$ cat src/rtl/butterfly_pkg.sv
// Shared definitions for the butterfly serial/parallel blocks:
// the slot index width helper and the ping-pong bank state encoding.
package butterfly_pkg;

  typedef enum logic {
    EMPTY = 1'b0,
    FULL  = 1'b1
  } bank_state_t;

  function automatic int idx_width(input int num_input);
    return $clog2(num_input);
  endfunction

endpackage

$ cat src/rtl/butterfly_s2p_if.sv
// Handshake bundle between the butterfly serializer output and the S2P collector.
// The master side feeds words and consumes vectors; the slave side is the collector.
interface butterfly_s2p_if #(
  parameter int data_width = 16,
  parameter int num_input  = 8
);
  import butterfly_pkg::*;

  localparam int IW = idx_width(num_input);

  logic                            clear;
  logic [data_width-1:0]           up_dat;
  logic                            up_vld;
  logic                            up_rdy;
  logic [num_input*data_width-1:0] dn_dat;
  logic                            dn_vld;
  logic                            dn_rdy;
  logic [IW-1:0]                   grp_cnt;

  modport master (
    output clear, up_dat, up_vld, dn_rdy,
    input  up_rdy, dn_dat, dn_vld, grp_cnt
  );

  modport slave (
    input  clear, up_dat, up_vld, dn_rdy,
    output up_rdy, dn_dat, dn_vld, grp_cnt
  );

endinterface

$ cat src/rtl/butterfly_s2p_bank.sv
// One ping-pong bank: a slot-addressed word array plus an EMPTY/FULL flag.
// clear only resets the flag; the stored words are left as they are.
module butterfly_s2p_bank
  import butterfly_pkg::*;
#(
  parameter int  data_width = 16,
  parameter int  num_input  = 8,
  localparam int IW         = idx_width(num_input)
) (
  input  logic                            clk,
  input  logic                            rst_n,
  input  logic                            clear,
  input  logic                            wr_en,
  input  logic [IW-1:0]                   wr_slot,
  input  logic [data_width-1:0]           wr_dat,
  input  logic                            set_full,
  input  logic                            release_full,
  output logic                            full,
  output logic [num_input*data_width-1:0] data
);

  logic [data_width-1:0] mem [num_input];
  bank_state_t           state;

  always_ff @(posedge clk or negedge rst_n) begin
    if (!rst_n) begin
      for (int s = 0; s < num_input; s++) begin
        mem[s] <= '0;
      end
    end else if (wr_en) begin
      mem[wr_slot] <= wr_dat;
    end
  end

  // set and release never target the same bank in one cycle: a bank is
  // only completed while EMPTY and only released while FULL
  always_ff @(posedge clk or negedge rst_n) begin
    if (!rst_n) begin
      state <= EMPTY;
    end else if (clear) begin
      state <= EMPTY;
    end else if (set_full) begin
      state <= FULL;
    end else if (release_full) begin
      state <= EMPTY;
    end
  end

  assign full = (state == FULL);

  for (genvar s = 0; s < num_input; s++) begin : g_flat
    assign data[s*data_width +: data_width] = mem[s];
  end

endmodule

$ cat src/rtl/butterfly_s2p.sv
// Serial-to-parallel collector with two ping-pong banks behind the butterfly serializer.
// Define BUTTERFLY_S2P_PERMUTE_EN to rotate the write slot by grp_cnt each group.
module butterfly_s2p
  import butterfly_pkg::*;
#(
  parameter int data_width = 16,
  parameter int num_input  = 8
) (
  input  logic            clk,
  input  logic            rst_n,
  butterfly_s2p_if.slave  bus
);

  localparam int             IW        = idx_width(num_input);
  localparam logic [IW-1:0]  LAST_SLOT = IW'(num_input - 1);

  logic [IW-1:0]                   wr_cnt;
  logic [IW-1:0]                   grp_cnt;
  logic [IW-1:0]                   slot;
  logic                            fill_ptr;
  logic                            drain_ptr;
  logic [1:0]                      bank_full;
  logic [num_input*data_width-1:0] bank_data [2];
  logic                            up_rdy;
  logic                            dn_vld;
  logic                            accept;
  logic                            last_word;
  logic                            release_vec;

  assign up_rdy      = !bus.clear && !bank_full[fill_ptr];
  assign accept      = bus.up_vld && up_rdy;
  assign last_word   = accept && (wr_cnt == LAST_SLOT);
  assign dn_vld      = bank_full[drain_ptr];
  assign release_vec = dn_vld && bus.dn_rdy;

  // Rotation undoes the per-group rotated readout of the upstream serializer
`ifdef BUTTERFLY_S2P_PERMUTE_EN
  assign slot = wr_cnt + grp_cnt;
`else
  assign slot = wr_cnt;
`endif

  for (genvar b = 0; b < 2; b++) begin : g_bank
    butterfly_s2p_bank #(
      .data_width (data_width),
      .num_input  (num_input)
    ) u_bank (
      .clk          (clk),
      .rst_n        (rst_n),
      .clear        (bus.clear),
      .wr_en        (accept && (fill_ptr == 1'(b))),
      .wr_slot      (slot),
      .wr_dat       (bus.up_dat),
      .set_full     (last_word && (fill_ptr == 1'(b))),
      .release_full (release_vec && (drain_ptr == 1'(b))),
      .full         (bank_full[b]),
      .data         (bank_data[b])
    );
  end

  always_ff @(posedge clk or negedge rst_n) begin
    if (!rst_n) begin
      wr_cnt    <= '0;
      grp_cnt   <= '0;
      fill_ptr  <= 1'b0;
      drain_ptr <= 1'b0;
    end else if (bus.clear) begin
      wr_cnt    <= '0;
      grp_cnt   <= '0;
      fill_ptr  <= 1'b0;
      drain_ptr <= 1'b0;
    end else begin
      if (accept) begin
        wr_cnt <= wr_cnt + IW'(1);
      end
      if (last_word) begin
        fill_ptr <= !fill_ptr;
        grp_cnt  <= grp_cnt + IW'(1);
      end
      if (release_vec) begin
        drain_ptr <= !drain_ptr;
      end
    end
  end

  // The drain pointer and bank contents are all registers, so the output port stays glitch-free
  assign bus.up_rdy  = up_rdy;
  assign bus.dn_vld  = dn_vld;
  assign bus.dn_dat  = bank_data[drain_ptr];
  assign bus.grp_cnt = grp_cnt;

endmodule

$ cat src/flat_wrapper.sv
// flat-port wrapper written by rule: the top's interface ports become plain ports
module butterfly_s2p_flat import butterfly_pkg::*;
#(
  parameter int data_width = 16,
  parameter int num_input  = 8
)
  (clk, rst_n, bus_clear, bus_up_dat, bus_up_vld, bus_dn_rdy, bus_up_rdy, bus_dn_dat, bus_dn_vld, bus_grp_cnt);
  butterfly_s2p_if #(.data_width(data_width), .num_input(num_input)) bus_i ();
  input  logic clk;
  input  logic rst_n;
  input wire logic [$bits(bus_i.clear)-1:0] bus_clear;
  input wire logic [$bits(bus_i.up_dat)-1:0] bus_up_dat;
  input wire logic [$bits(bus_i.up_vld)-1:0] bus_up_vld;
  input wire logic [$bits(bus_i.dn_rdy)-1:0] bus_dn_rdy;
  output wire logic [$bits(bus_i.up_rdy)-1:0] bus_up_rdy;
  output wire logic [$bits(bus_i.dn_dat)-1:0] bus_dn_dat;
  output wire logic [$bits(bus_i.dn_vld)-1:0] bus_dn_vld;
  output wire logic [$bits(bus_i.grp_cnt)-1:0] bus_grp_cnt;
  assign bus_i.clear = bus_clear;
  assign bus_i.up_dat = bus_up_dat;
  assign bus_i.up_vld = bus_up_vld;
  assign bus_i.dn_rdy = bus_dn_rdy;
  assign bus_up_rdy = bus_i.up_rdy;
  assign bus_dn_dat = bus_i.dn_dat;
  assign bus_dn_vld = bus_i.dn_vld;
  assign bus_grp_cnt = bus_i.grp_cnt;
  butterfly_s2p #(.data_width(data_width), .num_input(num_input)) u_core (.clk(clk), .rst_n(rst_n), .bus(bus_i));
endmodule
$ cat config.mk
export PLATFORM = asap7
export DESIGN_NAME = butterfly_s2p_flat
export DESIGN_NICKNAME = d
export VERILOG_FILES = /design/src/rtl/butterfly_pkg.sv /design/src/rtl/butterfly_s2p_if.sv /design/src/rtl/butterfly_s2p_bank.sv /design/src/rtl/butterfly_s2p.sv /design/src/flat_wrapper.sv
export SDC_FILE = /design/constraint.sdc
export NUM_CORES = 1
export LEC_CHECK = 0
export BUFFER_PORTS_ARGS = -buffer_cell BUFx2_ASAP7_75t_R
export CAP_MARGIN = 20
export CORE_UTILIZATION = 30
export CORNER = WC
export DETAILED_ROUTE_END_ITERATION = 10
export PLACE_DENSITY = 0.5
export SYNTH_ARGS = -nofsm -noshare
export SYNTH_HDL_FRONTEND = slang
export SYNTH_SLANG_ARGS = --single-unit
$ cat constraint.sdc
# times in ps, capacitances in fF
create_clock -name clk -period 838 [get_ports clk]
set_clock_uncertainty 15 [all_clocks]
set_input_delay 83.8 -clock clk [delete_from_list [all_inputs] [get_ports clk]]
set_output_delay 83.8 -clock clk [all_outputs]
set_load 2 [all_outputs]
==> results of run 1 <==
## cells by family after synthesis
logic type	Yosys count
compound gates	401
buf+inv	341
flops	266
other cells	1
simple gates	437
## worst max path at each step
stage	from	end	cells after the start
detailed placement	bus_clear	u_core.g_bank[1].u_bank.data[7]	6
finish	u_core.drain_ptr	bus_dn_dat[7]	3
floorplan	u_core.slot[2]	u_core.g_bank[1].u_bank.data[117]	7
CTS	u_core.drain_ptr	bus_dn_dat[49]	3
global placement	bus_clear	u_core.g_bank[1].u_bank.data[12]	6
global route	u_core.drain_ptr	bus_dn_dat[13]	3
## worst min-delay path, delay by kind of cell
| kind | cells | cell delay (ps) |
|---|---|---|
| buf+inv | 3 | 117 |
## synth_stat cells, types with 7 or more instances
| library cell | count |
|---|---|
| NAND2x1 | 156 |
| NOR2x1 | 37 |
| AND2x2 | 7 |
| AND3x1 | 102 |
| OR3x1 | 83 |
| INVx1 | 218 |
| BUFx3 | 27 |
| AND4x1 | 17 |
| AO21x1 | 140 |
| DFFASRHQNx1 | 266 |
| OA21x2 | 245 |
| BUFx2 | 84 |
| AO21x2 | 8 |
| OR4x1 | 20 |
## flip-flops by register name, summed over array words and instances, names as in the netlist
| name | flops |
|---|---|
| u_core.fill_ptr | 1 |
| u_core.g_bank.u_bank.full | 2 |
| u_core.slot | 3 |
| u_core.drain_ptr | 1 |
| u_core.g_bank.u_bank.data | 256 |
| u_core.bus.grp_cnt | 3 |
## through the flow
step	hold WS (ps)	area (um^2)	setup slack, ps	cells
after floorplan	40.6	212	422	1711
after global placement	86.4	221	256	2001
after detailed placement	84.9	221	249	2001
after CTS	13.2	229	145	2037
after global routing	9.48	229	124	2037
final	15.2	229	149	2037
## metal layers
metal  vias up  wire, um  part of all wire [%]  track usage [%]
M7           -         0                     0                0
M6           0         0                     0                0
M5           0       117                   2.2             1.08
M4          96       425                   8.1             1.77
M3         751      2450                    46             15.5
M2        8365      2280                    43             20.9
M1        5111         -                     -                -
## area by class of cell
class,instances,area [um^2]
fill,3323,432
clock buffer,25,6.46
sequential,266,101
clock inverter,5,0.700
tie,266,11.6
multi-input combinational,838,79.2
tap,238,6.94
timing repair buffer,179,13.6
inverter,220,9.70
## power breakdown
| group | switching [W] | leakage, nW | total, W | internal [W] |
|---|---|---|---|---|
| Clock | 0.000110 | 146 | 0.000239 | 0.000128 |
| Sequential | 0.0000166 | 562 | 0.000251 | 0.000234 |
| Combinational | 0.0000727 | 1620 | 0.000140 | 0.0000661 |
| Total | 0.000200 | 2320 | 0.000630 | 0.000428 |
==> summary.txt, run 1 <==
Peak VDD IR -> 1.08 mV
post-detail-place hpwl -> 3.22 mm
first-pass GRT wire length -> 7.72 mm
fmax -> 1450 MHz
Critical Path Slowest Stage Cell -> DFFASRHQNx1
routability congestion estimate -> 0.536
crit end category -> output port
CTS Root Buffer Type -> BUFx8
final wirelength -> 5.27 mm
period utilization -> 82.3%
final hold viol count -> 0
RSZ-0062 raised after global routing -> false
CTS max path bufs -> 3
number of global-route vias before repair -> 12,500
Final ANT Viol Nets -> 0
WL/cell -> 2.59 um
nets -> 1,810
r2r startpoint -> u_core.slot[0]
cell accounting for the most synthesized area -> DFFASRHQNx1
worst-path cell chain -> BUFx5 > OA21x2 > BUFx2
maxcap violations -> 0
Seq/Total Area, Yosys -> 50.4%
residual overflow from global routing -> 0
pin count of the biggest net entering global routing -> 78
ranking of synthesized cells by area -> DFFASRHQNx1 50%, OA21x2 12%, NAND2x1 6.8%, AO21x1 6.1%, INVx1 4.8%
adder-cell share of the synthesized area -> 0%
Async SR Flop Fraction -> 100%
IO Count -> 154
Worst Reg-to-Reg Cells -> 5
Num CTS Buffers -> 18
Worst Path Max Fanout -> 57
CP peak stage delay -> 193 ps
DRC Markers -> 0
static leakage -> 2320 nW
Port-buffer cells -> 153
simple-gate share of the synthesized area -> 19.9%
CTS sink cnt -> 266
post-CTS setup buffers -> 0
total track usage -> 8.01%
CTS hold repair buffers -> 6
row count -> 95
post-synthesis compound-gate area fraction -> 19.7%
commonest non-fill, non-tap cells in the layout -> 266 x DFFASRHQNx1, 266 x TIEHIx1, 245 x OA21x2
clk slew on worst S/H paths -> 23 ps
Die H -> 27.8 um
vias -> 14,300
Mapped Area -> 200 um^2
initial core utilization -> 30.3%
CTS tree -> built
total power -> 0.000630 W
Core ar. -> 661 um^2
H-tree levels -> 1
WP data arrival -> 591 ps
largest family of logic cells by synthesized area -> simple AND/OR/NAND/NOR gates
most used flip-flop cell after synthesis -> DFFASRHQNx1
crit-path leading delay family -> flip-flops
fin crit period -> 689 ps
Detailed Routing Iterations Pass 1 -> 4
cell count after synthesis -> 1,446
#FFs+latches synth -> 266
Clock Latency Late Sink -> 128 ps
Vias per Instance -> 7.03
Setup-failing EPs final -> 0
Yosys cell types -> 31
Cell Pwr Density -> 2750 mW/mm^2
synthesis-to-finish area growth -> 14.5%
CP Class -> flop to output port
crit path launch type -> flop
status -> completed
RR Endpoint -> u_core.g_bank[0].u_bank.data[63]
setup TNS -> 0 ps
post-synth top area share -> 50.4%
syn avg cell area -> 0.138 um^2
worst path bufs/invs -> 2
Reg2Reg Setup Slack -> 241 ps
layout cell share with drive strength beyond 1 -> 27.0%
drt first-iter violations -> 304
total die area -> 774 um^2
XOR/XNOR share of the synthesized area -> 0%
Critical Path RT -> 739 ps
n_diodes -> 0
Pins Over Slew Limit -> 0
worst hold path type -> input port to asynchronous set/reset pin
Final Util -> 34.7%
Worst Tran Pin Value -> 280 ps
die width -> 27.8 um
Worst slew margin -> 12.6%
Synth warnings -> 1
(Power assumes the default switching activity.)
==> run 2: changes to the inputs <==
--- a/config.mk
+++ b/config.mk
@@ -10,7 +10,7 @@
 export CORE_UTILIZATION = 30
 export CORNER = WC
 export DETAILED_ROUTE_END_ITERATION = 10
-export PLACE_DENSITY = 0.5
+export PLACE_DENSITY = 0.52
 export SYNTH_ARGS = -nofsm -noshare
 export SYNTH_HDL_FRONTEND = slang
 export SYNTH_SLANG_ARGS = --single-unit
==> constraint.sdc (replaced) <==
# times in ps, capacitances in fF
create_clock -name clk -period 560 [get_ports clk]
set_clock_uncertainty 15 [all_clocks]
set_input_delay 56 -clock clk [delete_from_list [all_inputs] [get_ports clk]]
set_output_delay 56 -clock clk [all_outputs]
set_load 2 [all_outputs]
==> run 2 against run 1 <==
  * Core utilization rose by 0.53 points
  * Flip-flop and latch count did not move
  * Combinational power rose by 53%
  * Total power rose by 51%
  * Global-route usage rose by 0.066 points
  * Sequential power rose by 49%
  * Critical path depth rose by 2
  * Non-clock buffer count rose by 36
  * Routed wire length rose by 1.2%
  * Clock power rose by 52%
  * Cell count rose by 1.8%
  * Design area rose by 1.5%
  * Largest power group unchanged
  * Highest routed layer unchanged
==> summary.txt, run 2 (synthesized netlist as in run 1, its figures left out) <==
status -> completed
Worst Path Max Fanout -> 42
post-CTS setup buffers -> 0
DRC Markers -> 0
CTS Root Buffer Type -> BUFx8
drt first-iter violations -> 335
H-tree levels -> 1
static leakage -> 2400 nW
CP Class -> flop to output port
Setup-failing EPs final -> 0
WL/cell -> 2.57 um
Placed Area -> 224 um^2
placed cell count -> 2,030
commonest non-fill, non-tap cells in the layout -> 266 x DFFASRHQNx1, 266 x TIEHIx1, 245 x OA21x2
Final ANT Viol Nets -> 0
CP peak stage delay -> 96 ps
WP data arrival -> 469 ps
Reg2Reg Setup Slack -> 43 ps
final hold viol count -> 0
final wirelength -> 5.33 mm
number of global-route vias before repair -> 12,500
routability congestion estimate -> 0.536
layout cell share with drive strength beyond 1 -> 28.5%
Port-buffer cells -> 153
Die H -> 27.8 um
worst-path cell chain -> BUFx5 > BUFx6f > NAND2x1 > OA21x2 > BUFx2
IO Count -> 154
total power -> 0.000953 W
Detailed Routing Iterations Pass 1 -> 4
Vias per Instance -> 7.01
RSZ-0062 raised after global routing -> false
n_diodes -> 0
Worst Tran Pin Value -> 204 ps
first-pass GRT wire length -> 7.75 mm
hold worst-path end -> u_core.g_bank[0].u_bank.data[12]
fin cells -> 2,074
initial core utilization -> 30.3%
Final Util -> 35.2%
Worst slew margin -> 36.3%
r2r startpoint -> u_core.slot[0]
Cell Pwr Density -> 4100 mW/mm^2
Peak VDD IR -> 1.67 mV
die width -> 27.8 um
nets -> 1,846
Worst Hold Path Cells -> 2
CTS tree -> built
crit path launch type -> flop
CTS sink cnt -> 266
setup TNS -> 0 ps
Pins Over Slew Limit -> 0
Num CTS Buffers -> 18
synthesis-to-finish area growth -> 16.2%
vias -> 14,500
Worst Reg-to-Reg Cells -> 6
total die area -> 774 um^2
RR Endpoint -> u_core.g_bank[0].u_bank.data[33]
Core ar. -> 661 um^2
pin count of the biggest net entering global routing -> 73
fmax -> 1850 MHz
Largest register FFs -> 256
fin crit period -> 540 ps
total track usage -> 8.08%
worst hold path type -> input port to flop
final instance area -> 233 um^2
Critical Path Slowest Stage Cell -> DFFASRHQNx1
row count -> 95
CTS max path bufs -> 3
crit end category -> output port
Critical path origin -> u_core.drain_ptr
post-detail-place hpwl -> 3.36 mm
period utilization -> 96.4%
residual overflow from global routing -> 0
maxcap violations -> 0
hold wc startpoint -> bus_up_dat[12]
Critical Path RT -> 489 ps
Clock Latency Late Sink -> 125 ps
clk slew on worst S/H paths -> 24 ps
-- run 2: cell types whose count changed in the layout (fill, tap and decap cells not counted), sizes merged --
cell,previous run,this run
BUF,204,239
INV,224,225
CKINVDC,1,2
-- run 2: how the worst max path moves through the flow --
stage                                   endpoint  slack (ps)  cells after the start
2_1_floorplan  u_core.g_bank[1].u_bank.data[117]         144                      7
3_3_place_gp    u_core.g_bank[0].u_bank.data[35]          64                      6
3_5_place_dp    u_core.g_bank[0].u_bank.data[41]          58                      6
4_1_cts                           bus_dn_dat[37]           8                      5
5_1_grt                           bus_dn_dat[27]           1                      5
6_report                          bus_dn_dat[98]          20                      5
-- run 2: cell type report --
type | count | area [um^2]
tie | 266 | 11.6
clock buffer | 24 | 6.53
fill | 3276 | 428
tap | 238 | 6.94
inverter | 220 | 9.70
sequential | 266 | 101
timing repair buffer | 215 | 16.7
multi-input combinational | 838 | 79.2
clock inverter | 7 | 1.08
-- run 2: metrics by stage --
step / worst slack [ps] / hold WS [ps]
after CTS: 8.22 / 0.171
after global placement: 63.8 / 78.1
after floorplan: 144 / 12.8
final: 20.4 / 4.97
after detailed placement: 58.0 / 77.1
after global routing: 1.17 / 1.82
-- run 2: worst max-delay path, delay by kind of cell, from the launching register on --
family	cells	cell delay, ps
flops	1	96
compound gates	1	43
buf+inv	3	159
simple gates	1	35
-- run 2: what timing repair did --
item | in CTS | in global routing
cloned | 0 | 0
endpoints found under the setup margin | 8 | 30
hold endpoints to repair | 81 | 1
hold buffers | 12 | 1
-- run 2: layer usage --
layer  share of wire (%)  global-route usage, %  vias up  wire length [um]
M6                     0                      0        0                 0
M4                   8.5                   1.50       95               455
M7                     0                      0        -                 0
M3                    46                   15.6      814              2470
M2                    43                   21.4     8452              2310
M1                     -                      -     5184                 -
M5                   1.9                   1.11        0               104
-- run 2: report_power, final --
group | internal (W) | total [W] | switching [W]
Sequential | 0.000349 | 0.000375 | 0.0000253
Combinational | 0.000101 | 0.000214 | 0.000111
Clock | 0.000196 | 0.000364 | 0.000168
==> run 3: changes to the inputs <==
--- a/config.mk
+++ b/config.mk
@@ -7,10 +7,10 @@
 export LEC_CHECK = 0
 export BUFFER_PORTS_ARGS = -buffer_cell BUFx2_ASAP7_75t_R
 export CAP_MARGIN = 20
-export CORE_UTILIZATION = 30
+export CORE_UTILIZATION = 31
 export CORNER = WC
 export DETAILED_ROUTE_END_ITERATION = 10
-export PLACE_DENSITY = 0.52
+export PLACE_DENSITY = 0.53
 export SYNTH_ARGS = -nofsm -noshare
 export SYNTH_HDL_FRONTEND = slang
 export SYNTH_SLANG_ARGS = --single-unit
==> run 3 against run 2 <==
  * Cell count decreased by 0.29%
  * Combinational power about the same
  * Clock-buffer cell count grew 3
  * Global-route usage about the same
  * Design area about the same
  * Routed wire length shrank 1.7%
  * Highest routed layer unchanged
  * Sequential share of layout area is essentially flat
  * Register-to-register slack about the same
  * Critical path depth fell by 1
  * Worst hold slack worse by 2.9 ps
==> summary.txt, run 3 (synthesized netlist as in run 1, its figures left out) <==
Final ANT Viol Nets -> 0
H-tree levels -> 1
total power -> 0.000965 W
RR Endpoint -> u_core.g_bank[1].u_bank.data[47]
Port-buffer cells -> 153
Worst Tran Pin Value -> 203 ps
layout cell share with drive strength beyond 1 -> 28.4%
Final Util -> 36.5%
final hold viol count -> 0
CP peak stage delay -> 120 ps
Critical path origin -> u_core.g_bank[0].u_bank.full
CTS sink cnt -> 266
first-pass GRT wire length -> 7.68 mm
WP data arrival -> 459 ps
residual overflow from global routing -> 0
Clock Latency Late Sink -> 125 ps
IO Count -> 154
worst-path cell chain -> AND2x2 > AO21x2 > AND2x2 > BUFx2
synthesis-to-finish area growth -> 16.2%
final wirelength -> 5.24 mm
Worst Reg-to-Reg Cells -> 4
routability congestion estimate -> 0.546
setup TNS -> 0 ps
vias -> 14,600
static leakage -> 2410 nW
Core ar. -> 637 um^2
Cell Pwr Density -> 4150 mW/mm^2
DRC Markers -> 0
Setup-failing EPs final -> 0
Vias per Instance -> 7.05
nets -> 1,844
fin crit period -> 530 ps
die width -> 27.4 um
period utilization -> 94.6%
total track usage -> 8.11%
fmax -> 1890 MHz
Num CTS Buffers -> 18
Worst slew margin -> 36.6%
status -> completed
RSZ-0062 raised after global routing -> false
crit end category -> output port
initial core utilization -> 31.4%
CTS tree -> built
Die H -> 27.4 um
crit-path leading delay family -> flip-flops
Reg2Reg Setup Slack -> 44 ps
maxcap violations -> 0
CTS max path bufs -> 3
Worst Hold Path Cells -> 2
hold worst-path end -> u_core.g_bank[0].u_bank.data[6]
WL/cell -> 2.53 um
CTS Root Buffer Type -> BUFx8
Peak VDD IR -> 2.00 mV
most used cell, CP -> AND2x2
Largest register FFs -> 256
crit path launch type -> flop
Critical Path RT -> 489 ps
number of global-route vias before repair -> 12,400
clk slew on worst S/H paths -> 24 ps
hold wc startpoint -> bus_up_dat[6]
worst hold path type -> input port to flop
Pins Over Slew Limit -> 0
Critical Path Slowest Stage Cell -> DFFASRHQNx1
drt first-iter violations -> 422
n_diodes -> 0
worst path bufs/invs -> 1
CP Class -> flop to output port
pin count of the biggest net entering global routing -> 74
row count -> 93
total die area -> 751 um^2
post-detail-place hpwl -> 3.32 mm
r2r startpoint -> u_core.g_bank[1].u_bank.full
Worst Path Max Fanout -> 15
commonest non-fill, non-tap cells in the layout -> 266 x DFFASRHQNx1, 266 x TIEHIx1, 245 x OA21x2
Detailed Routing Iterations Pass 1 -> 4
==> run 3: changes by cell type in the layout (fill, tap and decap cells not counted), sizes merged <==
cell     before  now
BUF         239  240
CKINVDC       2    1
INV         225  224
==> run 3: final cells by class <==
cell class / count / area [um^2]
flip-flops and latches: 266 / 101
inverters: 220 / 9.70
multi-input cells: 838 / 79.2
clock buffers: 27 / 7.07
tie cells: 266 / 11.6
repair buffers: 213 / 16.6
well taps: 233 / 6.79
fillers: 3188 / 405
clock inverters: 5 / 0.700
==> run 3: report_power, final <==
group          switching, W  total [W]  internal, W
clock network      0.000168   0.000378     0.000210
registers         0.0000250   0.000375     0.000349
logic              0.000110   0.000212     0.000101
==> run 3: worst reg2reg max path: stages, from the launching register on <==
cell and delay (ps):
DFFASRHQNx1 104, INVx1 34, OR5x1 132, NOR2x1 125, OA21x2 68
==> run 3: worst max path at each step <==
stage	depth (start not counted)	to
finish	4	bus_up_rdy
detailed placement	5	u_core.g_bank[1].u_bank.data[35]
floorplan	7	u_core.g_bank[1].u_bank.data[117]
CTS	4	bus_up_rdy
global route	5	bus_dn_dat[72]
global placement	5	u_core.g_bank[1].u_bank.data[35]
==> run 3: per-layer routing <==
metal,vias to the layer above,global-route usage (%),wire length (um)
M1,5181,-,-
M2,8429,21.1,2210
M3,885,15.6,2440
M4,92,1.82,490
M5,0,1.20,102
M6,0,0,0
M7,-,0,0
==> run 3: repair_timing <==
action / in CTS / in global routing
endpoints found under the hold margin: 81 / 0
endpoints found under the setup margin: 48 / 1
hold buffers: 12 / 0
setup buffers: 1 / 2
pin swaps: 0 / 0
==> run 3: stage by stage <==
step           hold slack (ps)  instances  setup WS (ps)  cell area [um^2]
2_1_floorplan             12.8       1711            144               212
3_3_place_gp              75.6       2021           51.3               223
3_5_place_dp              75.9       2021           48.0               223
4_1_cts                  0.748       2066           13.7               232
5_1_grt                   1.01       2068           11.3               233
6_report                  2.11       2068           30.1               233
